--- config.mk ---
export PLATFORM = asap7
export DESIGN_NAME = circ_buf_trig_readout
export DESIGN_NICKNAME = d
export VERILOG_FILES = /design/src/rtl/cbuf_pkg.sv /design/src/rtl/cbuf_rd_fifo.sv /design/src/rtl/circ_buf_trig_readout.sv
export SDC_FILE = /design/constraint.sdc
export NUM_CORES = 1
export LEC_CHECK = 0
export BUFFER_PORTS_ARGS = -buffer_cell BUFx2_ASAP7_75t_R
export CORE_ASPECT_RATIO = 0.7
export CORE_UTILIZATION = 50
export CORNER = BC
export DETAILED_ROUTE_END_ITERATION = 10
export HOLD_SLACK_MARGIN = 2.0
export PLACE_DENSITY_LB_ADDON = 0.15
export SLEW_MARGIN = 10
export SYNTH_ARGS = -nofsm -noshare
export SYNTH_HDL_FRONTEND = slang
export SYNTH_SLANG_ARGS = --single-unit
--- constraint.sdc ---
# times in ps, capacitances in fF
create_clock -name adc_clk -period 440 [get_ports adc_clk]
set_input_delay 44 -clock adc_clk [delete_from_list [all_inputs] [get_ports adc_clk]]
set_output_delay 44 -clock adc_clk [all_outputs]
set_load 0.5 [all_outputs]
--- src/rtl/cbuf_pkg.sv ---
// Shared widths, FIFO sizing and FSM state encoding for the circular-buffer triggered readout.
package cbuf_pkg;

  localparam int ADDR_W     = 16;
  localparam int DATA_W     = 26;
  localparam int FIFO_DEPTH = 4;
  localparam int FIFO_PTR_W = $clog2(FIFO_DEPTH);
  localparam int FIFO_CNT_W = $clog2(FIFO_DEPTH + 1);

  typedef logic [1:0] state_t;

  localparam state_t ST_IDLE  = 2'd0;
  localparam state_t ST_POST  = 2'd1;
  localparam state_t ST_READ  = 2'd2;
  localparam state_t ST_DRAIN = 2'd3;

endpackage

--- src/rtl/cbuf_rd_fifo.sv ---
// 4-entry synchronous FIFO holding returned read words plus their last flag.
// Push is ignored when full and pop is ignored when empty; head word is visible combinationally.
module cbuf_rd_fifo #(
  parameter int W = cbuf_pkg::DATA_W + 1
) (
  input  logic                            adc_clk,
  input  logic                            reset_clk_adc_n,
  input  logic                            push_vld,
  input  logic [W-1:0]                    push_dat,
  input  logic                            pop_rdy,
  output logic [W-1:0]                    pop_dat,
  output logic [cbuf_pkg::FIFO_CNT_W-1:0] count,
  output logic                            full,
  output logic                            empty
);
  import cbuf_pkg::*;

  logic [W-1:0]          mem [FIFO_DEPTH];
  logic [FIFO_PTR_W-1:0] wr_ptr;
  logic [FIFO_PTR_W-1:0] rd_ptr;
  logic                  do_push;
  logic                  do_pop;

  assign do_push = push_vld && !full;
  assign do_pop  = pop_rdy && !empty;

  always_ff @(posedge adc_clk or negedge reset_clk_adc_n) begin
    if (!reset_clk_adc_n) begin
      wr_ptr <= '0;
      rd_ptr <= '0;
      count  <= '0;
    end else begin
      if (do_push) wr_ptr <= wr_ptr + 1'b1;
      if (do_pop)  rd_ptr <= rd_ptr + 1'b1;
      case ({do_push, do_pop})
        2'b10:   count <= count + 1'b1;
        2'b01:   count <= count - 1'b1;
        default: count <= count;
      endcase
    end
  end

  // Storage needs no reset: the count alone decides what is valid.
  always_ff @(posedge adc_clk) begin
    if (do_push) mem[wr_ptr] <= push_dat;
  end

  assign pop_dat = mem[rd_ptr];
  assign full    = (count == FIFO_CNT_W'(FIFO_DEPTH));
  assign empty   = (count == '0);

endmodule

--- src/rtl/circ_buf_trig_readout.sv ---
// Captures a pre/post-trigger window from the ADC circular buffer and streams it out valid/ready.
// First word RD_LAT+1 cycles after READ starts; reads stall so FIFO plus in-flight never exceeds 4.
module circ_buf_trig_readout #(
  parameter int ADDR_W = cbuf_pkg::ADDR_W,
  parameter int DATA_W = cbuf_pkg::DATA_W,
  parameter int RD_LAT = 2,
  parameter int MISS_W = 8
) (
  input  logic              adc_clk,
  input  logic              reset_clk_adc_n,
  input  logic              cbuf_wr_en,
  input  logic [ADDR_W-1:0] circ_buf_wr_addr,
  input  logic              trig_pulse,
  input  logic [ADDR_W-1:0] pre_trig_len,
  input  logic [ADDR_W-1:0] window_len,
  output logic [ADDR_W-1:0] circ_buf_rd_addr,
  input  logic [DATA_W-1:0] circ_buf_rd_dat,
  output logic [DATA_W-1:0] out_dat,
  output logic              out_valid,
  input  logic              out_ready,
  output logic              out_last,
  output logic              busy,
  output logic [MISS_W-1:0] trig_missed_cnt
);
  import cbuf_pkg::*;

  localparam int MW1 = MISS_W + 1;

  state_t                state;
  logic [ADDR_W-1:0]     rd_addr;
  logic [ADDR_W-1:0]     post_left;
  logic [ADDR_W-1:0]     rd_left;
  logic [ADDR_W-1:0]     push_left;
  logic [RD_LAT-1:0]     vld_sr;
  logic [MISS_W-1:0]     miss_cnt;
  logic [MW1-1:0]        miss_sum;

  logic [ADDR_W-1:0]     pre_clamp;
  logic [ADDR_W-1:0]     start_addr;
  logic                  accept;
  logic                  reject;
  logic                  abort;
  logic                  issue;
  logic                  push_vld;
  logic                  push_last;

  logic [FIFO_CNT_W-1:0] fifo_count;
  logic [FIFO_CNT_W-1:0] in_flight;
  logic                  fifo_full;
  logic                  fifo_empty;
  logic [DATA_W:0]       fifo_head;

  assign pre_clamp  = (pre_trig_len < window_len) ? pre_trig_len : window_len;
  assign start_addr = circ_buf_wr_addr - pre_clamp;

  assign accept = (state == ST_IDLE) && trig_pulse && cbuf_wr_en && (window_len != '0);
  assign reject = trig_pulse && !accept;
  assign abort  = (state == ST_POST) && !cbuf_wr_en;

  always_comb begin
    in_flight = '0;
    for (int i = 0; i < RD_LAT; i++) begin
      in_flight = in_flight + FIFO_CNT_W'(vld_sr[i]);
    end
  end

  // Only issue when every outstanding read already has a FIFO slot reserved.
  assign issue = (state == ST_READ) && !fifo_full &&
                 ((fifo_count + in_flight) < FIFO_CNT_W'(FIFO_DEPTH));

  assign push_vld  = vld_sr[RD_LAT-1];
  assign push_last = (push_left == ADDR_W'(1));

  always_ff @(posedge adc_clk or negedge reset_clk_adc_n) begin
    if (!reset_clk_adc_n) begin
      state     <= ST_IDLE;
      rd_addr   <= '0;
      post_left <= '0;
      rd_left   <= '0;
    end else begin
      case (state)
        ST_IDLE: begin
          if (accept) begin
            rd_addr   <= start_addr;
            post_left <= window_len - pre_clamp;
            rd_left   <= window_len;
            state     <= (window_len != pre_clamp) ? ST_POST : ST_READ;
          end
        end
        ST_POST: begin
          if (abort) begin
            state <= ST_IDLE;
          end else begin
            post_left <= post_left - 1'b1;
            if (post_left == ADDR_W'(1)) state <= ST_READ;
          end
        end
        ST_READ: begin
          if (issue) begin
            rd_addr <= rd_addr + 1'b1;
            rd_left <= rd_left - 1'b1;
            if (rd_left == ADDR_W'(1)) state <= ST_DRAIN;
          end
        end
        default: begin
          if ((in_flight == '0) && fifo_empty) state <= ST_IDLE;
        end
      endcase
    end
  end

  always_ff @(posedge adc_clk or negedge reset_clk_adc_n) begin
    if (!reset_clk_adc_n) begin
      push_left <= '0;
    end else if (accept) begin
      push_left <= window_len;
    end else if (push_vld) begin
      push_left <= push_left - 1'b1;
    end
  end

  always_ff @(posedge adc_clk or negedge reset_clk_adc_n) begin
    if (!reset_clk_adc_n) begin
      vld_sr <= '0;
    end else begin
      vld_sr[0] <= issue;
      for (int i = 1; i < RD_LAT; i++) begin
        vld_sr[i] <= vld_sr[i-1];
      end
    end
  end

  // A rejected trigger and a POST abort can land in the same cycle.
  assign miss_sum = {1'b0, miss_cnt} + MW1'(reject) + MW1'(abort);

  always_ff @(posedge adc_clk or negedge reset_clk_adc_n) begin
    if (!reset_clk_adc_n) begin
      miss_cnt <= '0;
    end else if (miss_sum[MISS_W]) begin
      miss_cnt <= '1;
    end else begin
      miss_cnt <= miss_sum[MISS_W-1:0];
    end
  end

  cbuf_rd_fifo #(
    .W (DATA_W + 1)
  ) u_rd_fifo (
    .adc_clk         (adc_clk),
    .reset_clk_adc_n (reset_clk_adc_n),
    .push_vld        (push_vld),
    .push_dat        ({push_last, circ_buf_rd_dat}),
    .pop_rdy         (out_ready),
    .pop_dat         (fifo_head),
    .count           (fifo_count),
    .full            (fifo_full),
    .empty           (fifo_empty)
  );

  assign circ_buf_rd_addr = rd_addr;
  assign out_valid        = !fifo_empty;
  assign out_dat          = fifo_empty ? '0 : fifo_head[DATA_W-1:0];
  assign out_last         = !fifo_empty && fifo_head[DATA_W];
  assign busy             = (state != ST_IDLE);
  assign trig_missed_cnt  = miss_cnt;

endmodule
==> results of run 1 <==
-- registers in the layout, summed over array words and instances (netlist names) --
| name | count |
|---|---|
| u_rd_fifo.mem | 108 |
| trig_missed_cnt | 8 |
| u_rd_fifo.wr_ptr | 2 |
| rd_left | 16 |
| post_left | 16 |
| u_rd_fifo.rd_ptr | 2 |
| vld_sr | 2 |
| circ_buf_rd_addr | 16 |
| state | 2 |
| push_left | 16 |
| u_rd_fifo.count | 3 |
-- kinds of logic (layout without fill, tap and decap cells) --
logic type / count (synthesis) / count (layout) / synth area share
adders and majority gates: 24 / 24 / 0.0184
other: 1 / 83 / 0.000239
DFF: 191 / 191 / 0.345
and+or+nand+nor: 434 / 434 / 0.214
AOI/OAI and AO/OA: 476 / 476 / 0.279
xor gates and xnor gates: 77 / 77 / 0.0685
buffers and inverters: 238 / 367 / 0.0755
-- stage by stage --
stage / area, um^2 / hold slack [ps] / util
after floorplan: 186 / 27.1 / -
after global placement: 195 / 39.1 / 0.546
after detailed placement: 195 / 40.2 / 0.546
after CTS: 206 / 4.00 / 0.577
after global routing: 206 / 8.33 / 0.577
final: 206 / 11.7 / 0.577
-- layout by cell type (no fill, tap or decap), types with 3 or more instances in the layout --
cell,synthesis,final
AOI211x1,3,3
OR4x1,8,8
AO21x1,223,222
TIEHIx1,1,83
MAJx2,21,21
BUFx6f,5,4
AND4x1,24,24
AND3x1,40,40
INVx1,144,144
BUFx16f,0,16
OA211x2,64,64
AO211x2,5,5
NOR2x1,138,138
AOI21x1,21,21
AO31x2,6,6
XNOR2x1,10,10
XOR2x2,22,22
OAI21x1,21,21
AO22x1,10,10
BUFx3,13,29
OAI22x1,10,10
XNOR2x2,44,44
AND5x1,12,12
CKINVDCx5p33,0,3
BUFx24,0,3
AO221x1,15,15
NAND2x1,98,98
AOI22x1,5,5
DFFASRHQNx1,83,83
AO32x1,8,8
AND2x2,67,67
OR2x2,11,11
OA21x2,75,75
FAx1,3,3
DFFHQNx1,108,108
OR3x1,31,31
BUFx2,74,159
-- worst paths after layout --
path | from | end | slack (ps) | cells after the start
setup reg to reg | state[0] | trig_missed_cnt[1] | 119 | 9
max in group asynchronous | reset_clk_adc_n | trig_missed_cnt[6] | 327 | 3
min in group asynchronous | reset_clk_adc_n | circ_buf_rd_addr[6] | 12 | 2
hold / removal | circ_buf_rd_dat[18] | u_rd_fifo.mem[2][18] | 12 | 3
hold reg to reg | vld_sr[0] | vld_sr[1] | 35 | 1
setup / recovery | window_len[7] | circ_buf_rd_addr[14] | 57 | 17
-- power by group through the flow --
stage / registers, mW / logic [mW] / clock network [mW]
2_1_floorplan: 1.46 / 1.86 / 0
3_3_place_gp: 1.51 / 2.14 / 0
3_5_place_dp: 1.51 / 2.15 / 0
4_1_cts: 1.50 / 2.16 / 0.779
5_1_grt: 1.52 / 2.27 / 0.801
6_report: 1.50 / 2.16 / 0.772
-- routing by layer --
metal	wire, um	up-vias
M7	0	-
M5	96	0
M1	-	5229
M3	1740	937
M2	1780	7576
M4	544	123
M6	0	0
-- worst min-delay path: cells and delay by family --
kind	cells	cell delay, ps
AOI/OAI and AO/OA	1	15
buffers and inverters	2	25
-- what timing repair did --
item                                   CTS  global route
hold buffers                            26             1
setup buffers                            0             0
endpoints found under the hold margin  103             1
-- cell type report --
type | count | share of cell area
multi-input cells | 1011 | 0.514
clock buffers | 21 | 0.0325
inverters | 144 | 0.0306
clock inverters | 11 | 0.0119
flip-flops and latches | 191 | 0.306
well taps | 116 | 0.0164
repair buffers | 191 | 0.0711
tie cells | 83 | 0.0176
==> run metrics, run 1 <==
Slew @ Worst Pin 197 ps; Switching Fraction 0.364; Data required, critical path ~480 ps; Mapped Area 183 um^2; area occupied by multi-input gates between 100 and 150 um^2; Root Driver BUFx8; most numerous cell in the Yosys netlist AO21x1; CTS Buf Count 17; RSZ-0062 raised after global routing false; CP delay by family, top compound AO/OA/AOI/OAI gates; sequential share of power 0.338; Critical Path Sink Type register; area added between synthesis and finish 12.7%; total power between 4 and 5 mW; synth top area cells DFFHQNx1 (17%), DFFASRHQNx1 (17%), AO21x1 (11%); vias per cell slightly below 8; I/O Buffers roughly 130; die area about 450 um^2; Internal about 2.8 mW; Startpoint Class primary input; first-pass GRT wire length between 6 and 7 mm; DR vias roughly 14,000; routed len/inst 2.35 um; Post-synth ARST share 0.435; largest net degree at the start of global routing 55; drt drc 0; CTS tree done; register area roughly 63 um^2; Fmax between 2000 and 3000 MHz; Yosys cell types 47; worst skew pair latency 60 ps; First-pass DRT Iterations 6; cell repeated most along the worst path AO221x1; number of fill cells approximately 2,000; row count between 50 and 60; Bufs and invs on worst path 2; top cell type's share of synthesized area 0.172; Setup Viol. Count Final 0; Post-synth top cells AO21x1 (223), INVx1 (144), NOR2x1 (138); clock-pin slew on the worst setup and hold paths about 14 ps; Switch Pwr between 1.5 and 2 mW; routing usage on M3 0.189; DRT antenna net count 0; fin crit share 0.870; Worst Setup Path Type primary input to register; Max-Cap Viols 0; DP Worst Slack between 7 and 8 ps; Period minus WS final between 300 and 400 ps; HPWL Detailed approximately 3 mm; Inst Count DP roughly 1,700; Ant. Diodes 0; post-route insts no fill between 1,500 and 2,000; Leakage between 100 and 150 nW; worst min path class primary input to register; CTS Buffer Depth 2; area leader, netlist DFFHQNx1; relative slew slack 0.384; vias in the first global route roughly 12,000; H-tree depth 4; Post-synth top flop DFFHQNx1; GRT Util Overall 0.111; final net count around 1,700; Die X around 25 um; starting density of the core 0.512; share of cells above drive strength 1 0.332; GR peak layer M2; crit path max-delay cell type AND4x1; post-synthesis sequential area ratio 0.345; Peak VDD IR approximately 6.5 mV; final worst slack between 50 and 60 ps; crit-path max cell delay about 32 ps; outcome complete, no violations; pwr dens 21,500 nW/um^2; max-slew violations 0; CP arrival 424 ps; Gate Count Post-Synth around 1,400; worst path cell trace BUFx2 -> XNOR2x1 -> AND4x1 -> OA211x2 -> OA31x2 -> NOR2x1 -> AND2x2 -> AO21x2 -> FAx1 -> INVx1 -> OR3x1 -> AOI221x1 -> AO21x1 -> AO31x2 -> AO221x1 -> XOR2x2 -> AO221x1; worst-path maximum fanout 8; Overflow after GRT 0; Clock power frac 0.174; initial DRC count approximately 330; M4 Track Usage GR 0.0409; syn_area_per_cell 0.127 um^2; Ports 132; Total Routed Length between 4 and 5 mm; Chip Height between 15 and 20 um; placer congestion estimate ~0.62; post-synthesis sequential element count ~190; clk sinks approximately 190; logic gate share of total power 0.488; PostCTS Resize Cnt 0; M2 usage 0.301; Final Skew between 5 and 6 ps; Hold Fails Final Rpt 0; Core Box Area about 360 um^2; Yosys Warn Count 1; total negative setup slack 0 ps
(Power assumes the default switching activity.)
==> run 2, diff against run 1 <==
ABC_AREA = 1   (was default)
CTS_BUF_LIST = BUFx4_ASAP7_75t_R BUFx8_ASAP7_75t_R BUFx16f_ASAP7_75t_R   (was default)
==> run metrics, run 2 <==
commonest cells after routing, fill and taps aside AO21x1 (305), NOR2x1 (270), INVx1 (169); first-pass GRT wire length 7.23 mm (+14%); fin crit share 0.834 (-0.0363); Root Driver BUFx8; starting density of the core 0.507 (-0.00518); share of cells above drive strength 1 0.202 (-0.130); relative slew slack 0.343 (-0.0410); Bufs and invs on worst path 3 (+1); Chip Height 18.9 um (+5.1%); PostCTS Resize Cnt 0 (unchanged); Design Area, Final 227 um^2 (+10%); final net count 1,981 (+15%); post-synthesis sequential area ratio 0.308 (-0.0365); largest net degree at the start of global routing 55 (unchanged); Data required, critical path 483 ps (+2 ps); CP arrival 410 ps (-14 ps); Fmax 2720 MHz (+4.3%); Critical Path Sink Type register; DRT antenna net count 0 (unchanged); Clock power frac 0.158 (-0.016); Final Skew 7.36 ps (+1.68 ps); Internal 2.89 mW (+2.6%); Yosys Warn Count 1 (unchanged); commonest non-fill, non-tap cell in the layout AO21x1; Max-Cap Viols 0 (unchanged); Period minus WS final 367 ps (-16.0 ps); Ant. Diodes 0 (unchanged); number of fill cells 2,193 (+11%); Overflow after GRT 0 (unchanged); Die X 26.2 um (+5.3%); syn_area_per_cell 0.120 um^2 (-5.5%); initial DRC count 269 (-18%); Leakage 126 nW (+4.6%); area occupied by multi-input gates 126 um^2 (+19%); Setup Viol. Count Final 0 (unchanged); First-pass DRT Iterations 6 (unchanged); Gate Count Post-Synth 1,706 (+18%); cell repeated most along the worst path NOR2x1; post-synthesis sequential element count 191 (unchanged); row count 62 (+6.9%); worst min path class primary input to asynchronous set/reset pin; vias per cell 7.66 (-2.4%); Hold Fails Final Rpt 0 (unchanged); Post-DP Area 216 um^2 (+11%); placer congestion estimate 0.597 (-4.3%); clk sinks 191 (unchanged); outcome complete, no violations; register area 63.0 um^2 (unchanged); Slew @ Worst Pin 210 ps (+13.1 ps); vias in the first global route 13,700 (+15%); crit path max-delay cell type DFFASRHQNx1; Total Routed Length 4.65 mm (+12%); die area 495 um^2 (+11%); CTS Buf Count 17 (unchanged); logic gate share of total power 0.536 (+0.048); Worst Setup Path Type register to register; drt drc 0 (unchanged); Post-synth top cells AO21x1 (305), NOR2x1 (270), INVx1 (169); routed len/inst 2.28 um (-2.9%); area added between synthesis and finish 11.1%; CP delay by family, top buffers and inverters; Ports 132 (unchanged); total negative setup slack 0 ps (unchanged); Core Box Area 403 um^2 (+13%); Switching Fraction 0.404 (+0.0400); Post-synth ARST share 0.435 (unchanged); most numerous cell in the Yosys netlist AO21x1; CTS Buffer Depth 2 (unchanged); max-slew violations 0 (unchanged); Mapped Area 204 um^2 (+12%); top cell type's share of synthesized area 0.154 (-0.0182); worst-path maximum fanout 12 (+4); Switch Pwr 1.96 mW (+22%); H-tree depth 4 (unchanged); area leader, netlist DFFHQNx1; crit-path max cell delay 58 ps (+27 ps); GRT Util Overall 0.113 (+0.00206); Startpoint Class register; max FFs per register 108 (unchanged); Yosys cell types 44 (-6.4%); worst skew pair latency 63 ps (+2 ps); worst path cell trace INVx1 -> AND3x1 -> NOR2x1 -> XOR2x2 -> OA211x2 -> NOR2x1 -> NOR2x1 -> AND2x2 -> INVx1 -> BUFx3 -> AO21x1 -> OAI22x1; I/O Buffers 131 (unchanged); RSZ-0062 raised after global routing false; CTS tree done; Post-synth top flop DFFHQNx1; HPWL Detailed 3.46 mm (+15%); Peak VDD IR 8.34 mV (+28%); pwr dens 21,400 nW/um^2 (-0.62%); DR vias 15,600 (+12%); sequential share of power 0.306 (-0.032); synth top area cells DFFHQNx1 (15%), DFFASRHQNx1 (15%), AO21x1 (13%); Biggest register u_rd_fifo.mem; clock-pin slew on the worst setup and hold paths 19 ps (+5 ps)
==> run 2: cell families (layout without fill, tap and decap cells) <==
kind of cell | Yosys count | count (layout) | share of synthesized area
compound gates | 623 | 623 | 0.314
fa+ha+maj | 3 | 3 | 0.00300
xor+xnor | 53 | 53 | 0.0417
buf+inv | 266 | 390 | 0.0748
flops | 191 | 191 | 0.308
other cells | 1 | 83 | 0.000214
simple gates | 569 | 569 | 0.258
==> run 2: per-layer routing <==
| metal | global-route usage | up-vias | wire, um |
|---|---|---|---|
| M5 | 0.0272 | 0 | 147 |
| M4 | 0.0258 | 130 | 467 |
| M6 | 0 | 0 | 0 |
| M2 | 0.314 | 8568 | 2060 |
| M3 | 0.193 | 918 | 1980 |
| M7 | 0 | - | 0 |
| M1 | - | 5970 | - |
==> run 2: power groups by stage <==
stage                     Sequential, mW  Combinational, mW  Clock (mW)
after floorplan                     1.47               2.23           0
after global placement              1.50               2.58           0
after detailed placement            1.50               2.59           0
after CTS                           1.49               2.61       0.774
after global routing                1.51               2.73       0.794
final                               1.49               2.60       0.766
==> run 2: worst paths after layout <==
| check | startpoint | cells after the start | slack (ps) | endpoint |
|---|---|---|---|---|
| max in group asynchronous | reset_clk_adc_n | 2 | 329 | rd_left[13] |
| worst min-delay path | reset_clk_adc_n | 1 | 3 | post_left[11] |
| min in group adc_clk | circ_buf_rd_dat[19] | 3 | 7 | u_rd_fifo.mem[0][19] |
| worst max register to register | vld_sr[1] | 12 | 73 | rd_left[15] |
| worst min register to register | vld_sr[0] | 1 | 34 | vld_sr[1] |
| worst max-delay path | vld_sr[1] | 12 | 73 | rd_left[15] |
==> run 2: stage by stage <==
| stage | hold slack (ps) | total power, mW | utilization | setup WS (ps) | instances |
|---|---|---|---|---|---|
| 2_1_floorplan | 27.1 | 3.70 | - | 58.2 | 1788 |
| 3_3_place_gp | 39.4 | 4.08 | 0.535 | 59.1 | 1978 |
| 3_5_place_dp | 39.4 | 4.10 | 0.535 | 52.5 | 1978 |
| 4_1_cts | 5.27 | 4.87 | 0.563 | 74.0 | 2036 |
| 5_1_grt | 4.84 | 5.03 | 0.563 | 59.8 | 2036 |
| 6_report | 2.67 | 4.86 | 0.563 | 73.0 | 2036 |
==> run 2: layout make-up <==
cell class              instances  share of cell area
well taps                     124              0.0159
multi-input cells            1248               0.555
clock buffers                  21              0.0281
tie cells                      83              0.0160
inverters                     184              0.0365
repair buffers                174              0.0580
flip-flops and latches        191               0.277
clock inverters                11              0.0129
==> run 2: timing repair <==
action | 4_1_cts | 5_1_grt
hold buffers | 26 | 0
setup buffers | 0 | 0
hold endpoints to repair | 104 | 0
setup endpoints to repair | 0 | 0
==> run 3, diff against run 2 <==
ABC_AREA = 0   (was 1)
clock period = 305 ps   (was 440 ps; I/O delays follow)
==> run metrics, run 3 (same netlist as run 1, synthesis figures left out) <==
outcome finished with violations; violated checks setup timing; crit-path max cell delay 31 ps (-27 ps); max-slew violations 0 (unchanged); commonest cells after routing, fill and taps aside AO21x1 (221), BUFx2 (177), BUFx3 (150); CP arrival 367 ps (-43 ps); row count 58 (-6.5%); fin crit share 1.07; RSZ-0062 raised after global routing true; Setup Viol. Count Final 13 (+13); worst-path maximum fanout 6 (-6); total negative setup slack -138 ps (-138 ps); CTS Buffer Depth 2 (unchanged); hold path cells 3; Switch Pwr 2.38 mW (+21%); Hold Crit Start window_len[1]; vias in the first global route 12,700 (-7.6%); CTS Buf Count 17 (unchanged); Die X 24.8 um (-5.0%); placer congestion estimate 0.618 (+3.5%); First-pass DRT Iterations 4 (-2); Startpoint Class primary input; clk sinks 191 (unchanged); vias per cell 7.53 (-1.7%); I/O Buffers 131 (unchanged); H-tree depth 4 (unchanged); worst path cell trace BUFx12f -> XNOR2x1 -> AND4x2 -> OA211x2 -> OA31x2 -> NOR2x2 -> AND2x4 -> AO21x2 -> BUFx3 -> FAx1 -> OA21x2 -> AO21x1 -> OR3x1 -> AO22x2 -> OA21x2 -> AO21x1 -> XNOR2x1 -> OA222x2; total power 6.50 mW (+34%); DP Worst Slack -88.8 ps (-141 ps); Max-Cap Viols 0 (unchanged); largest net degree at the start of global routing 55 (unchanged); Chip Height 18.0 um (-4.9%); max FFs per register 108 (unchanged); Fmax 3060 MHz; first-pass GRT wire length 6.70 mm (-7.3%); crit path max-delay cell type AND4x2; Slew @ Worst Pin 137 ps (-73.5 ps); share of cells above drive strength 1 0.394 (+0.192); HPWL Detailed 3.23 mm (-6.9%); Internal 4.12 mW (+43%); final worst slack -21.4 ps (-94.4 ps); Clock power frac 0.161 (+0.003); worst min path class primary input to register; FF-to-FF Start circ_buf_rd_addr[2]; Critical Path Sink Type register; hold path endpoint push_left[1]; sequential share of power 0.328 (+0.022); Core Box Area 357 um^2 (-11%); initial DRC count 363 (+35%); drt drc 0 (unchanged); CTS tree done; Hold Fails Final Rpt 0 (unchanged); commonest non-fill, non-tap cell in the layout AO21x1; worst skew pair latency 63 ps (about the same); Root Driver BUFx8; relative slew slack 0.573 (+0.230); Worst Reg-to-Reg Cells 9 (-3); DR vias 14,500 (-6.9%); final net count 1,880 (-5.1%); Switching Fraction 0.366 (-0.0383); Biggest register u_rd_fifo.mem; Ports 132 (unchanged); FF-to-FF End circ_buf_rd_addr[15]; clock-pin slew on the worst setup and hold paths 13 ps (-5 ps); DRT antenna net count 0 (unchanged); Leakage 134 nW (+6.0%); pwr dens 29,400 nW/um^2 (+37%); Peak VDD IR 10.2 mV (+22%); area added between synthesis and finish 21.2%; Setup crit start pre_trig_len[4]; Ant. Diodes 0 (unchanged); GRT Util Overall 0.118 (+0.00430); Total Routed Length 4.38 mm (-5.8%); die area 447 um^2 (-9.6%); routed len/inst 2.27 um (-0.52%); starting density of the core 0.512 (+0.00518); Final Skew 7.72 ps (+0.364 ps); Period minus WS final roughly 330 ps; Worst Setup Path Type primary input to register; Worst R2R Setup Slack 3 ps (-70 ps); Overflow after GRT 0 (unchanged); Data required, critical path 346 ps (-137 ps); logic gate share of total power 0.511 (-0.025)
==> run 3: timing repair <==
action	in CTS	in global routing
setup buffers	10	2
pin swaps	28	14
endpoints found under the setup margin	12	14
hold buffers	56	0
endpoints found under the hold margin	138	0
resized for setup	29	8
==> run 3: worst max-delay path by stage <==
| stage | endpoint | slack (ps) | cells after the start |
|---|---|---|---|
| 3_3_place_gp | circ_buf_rd_addr[14] | -82 | 17 |
| 5_1_grt | post_left[12] | -24 | 18 |
| 4_1_cts | circ_buf_rd_addr[14] | -17 | 17 |
| 2_1_floorplan | circ_buf_rd_addr[14] | -104 | 19 |
| 3_5_place_dp | circ_buf_rd_addr[14] | -89 | 17 |
| 6_report | post_left[12] | -21 | 18 |
==> run 3: cell type report <==
cell class                      instances  area [um^2]
Inverter                              144         6.31
Timing Repair Buffer                  350         30.0
Clock inverter                         12         2.70
Tie cell                               83         3.63
Sequential cell                       191         63.0
Clock buffer                           20         6.05
Tap cell                              116         3.38
Fill cell                            1959          135
Multi-Input combinational cell       1011          106
==> run 3: metrics by stage <==
stage	area, um^2	util	instances	hold slack, ps
2_1_floorplan	188	-	1523	13.6
3_3_place_gp	206	0.578	1830	38.8
3_5_place_dp	206	0.578	1830	39.2
4_1_cts	221	0.619	1927	4.07
5_1_grt	221	0.620	1927	5.51
6_report	221	0.620	1927	6.41
==> run 3: metal layers <==
layer	wire length, um	global-route usage	vias up	share of wire
M1	-	-	5547	-
M2	1880	0.322	7913	0.43
M3	1850	0.203	928	0.42
M4	549	0.0341	114	0.13
M5	89	0.0206	2	0.020
M6	6	0	0	0.0014
M7	0	0	-	0
==> run 3: power groups by stage <==
| stage | clock (mW) | sequential (mW) | combinational, mW |
|---|---|---|---|
| 3_3_place_gp | 0 | 2.15 | 3.25 |
| 4_1_cts | 1.06 | 2.13 | 3.31 |
| 5_1_grt | 1.09 | 2.17 | 3.46 |
| 6_report | 1.05 | 2.13 | 3.32 |
| 2_1_floorplan | 0 | 2.10 | 2.70 |
| 3_5_place_dp | 0 | 2.16 | 3.27 |
==> run 3: worst max-delay path: cells and delay by family <==
kind / cells / cell delay (ps)
AO/OA/AOI/OAI: 9 / 179
AND/OR/NAND/NOR: 4 / 72
XOR/XNOR: 2 / 33
buffers and inverters: 2 / 25
adder cells (fa/ha/maj): 1 / 24
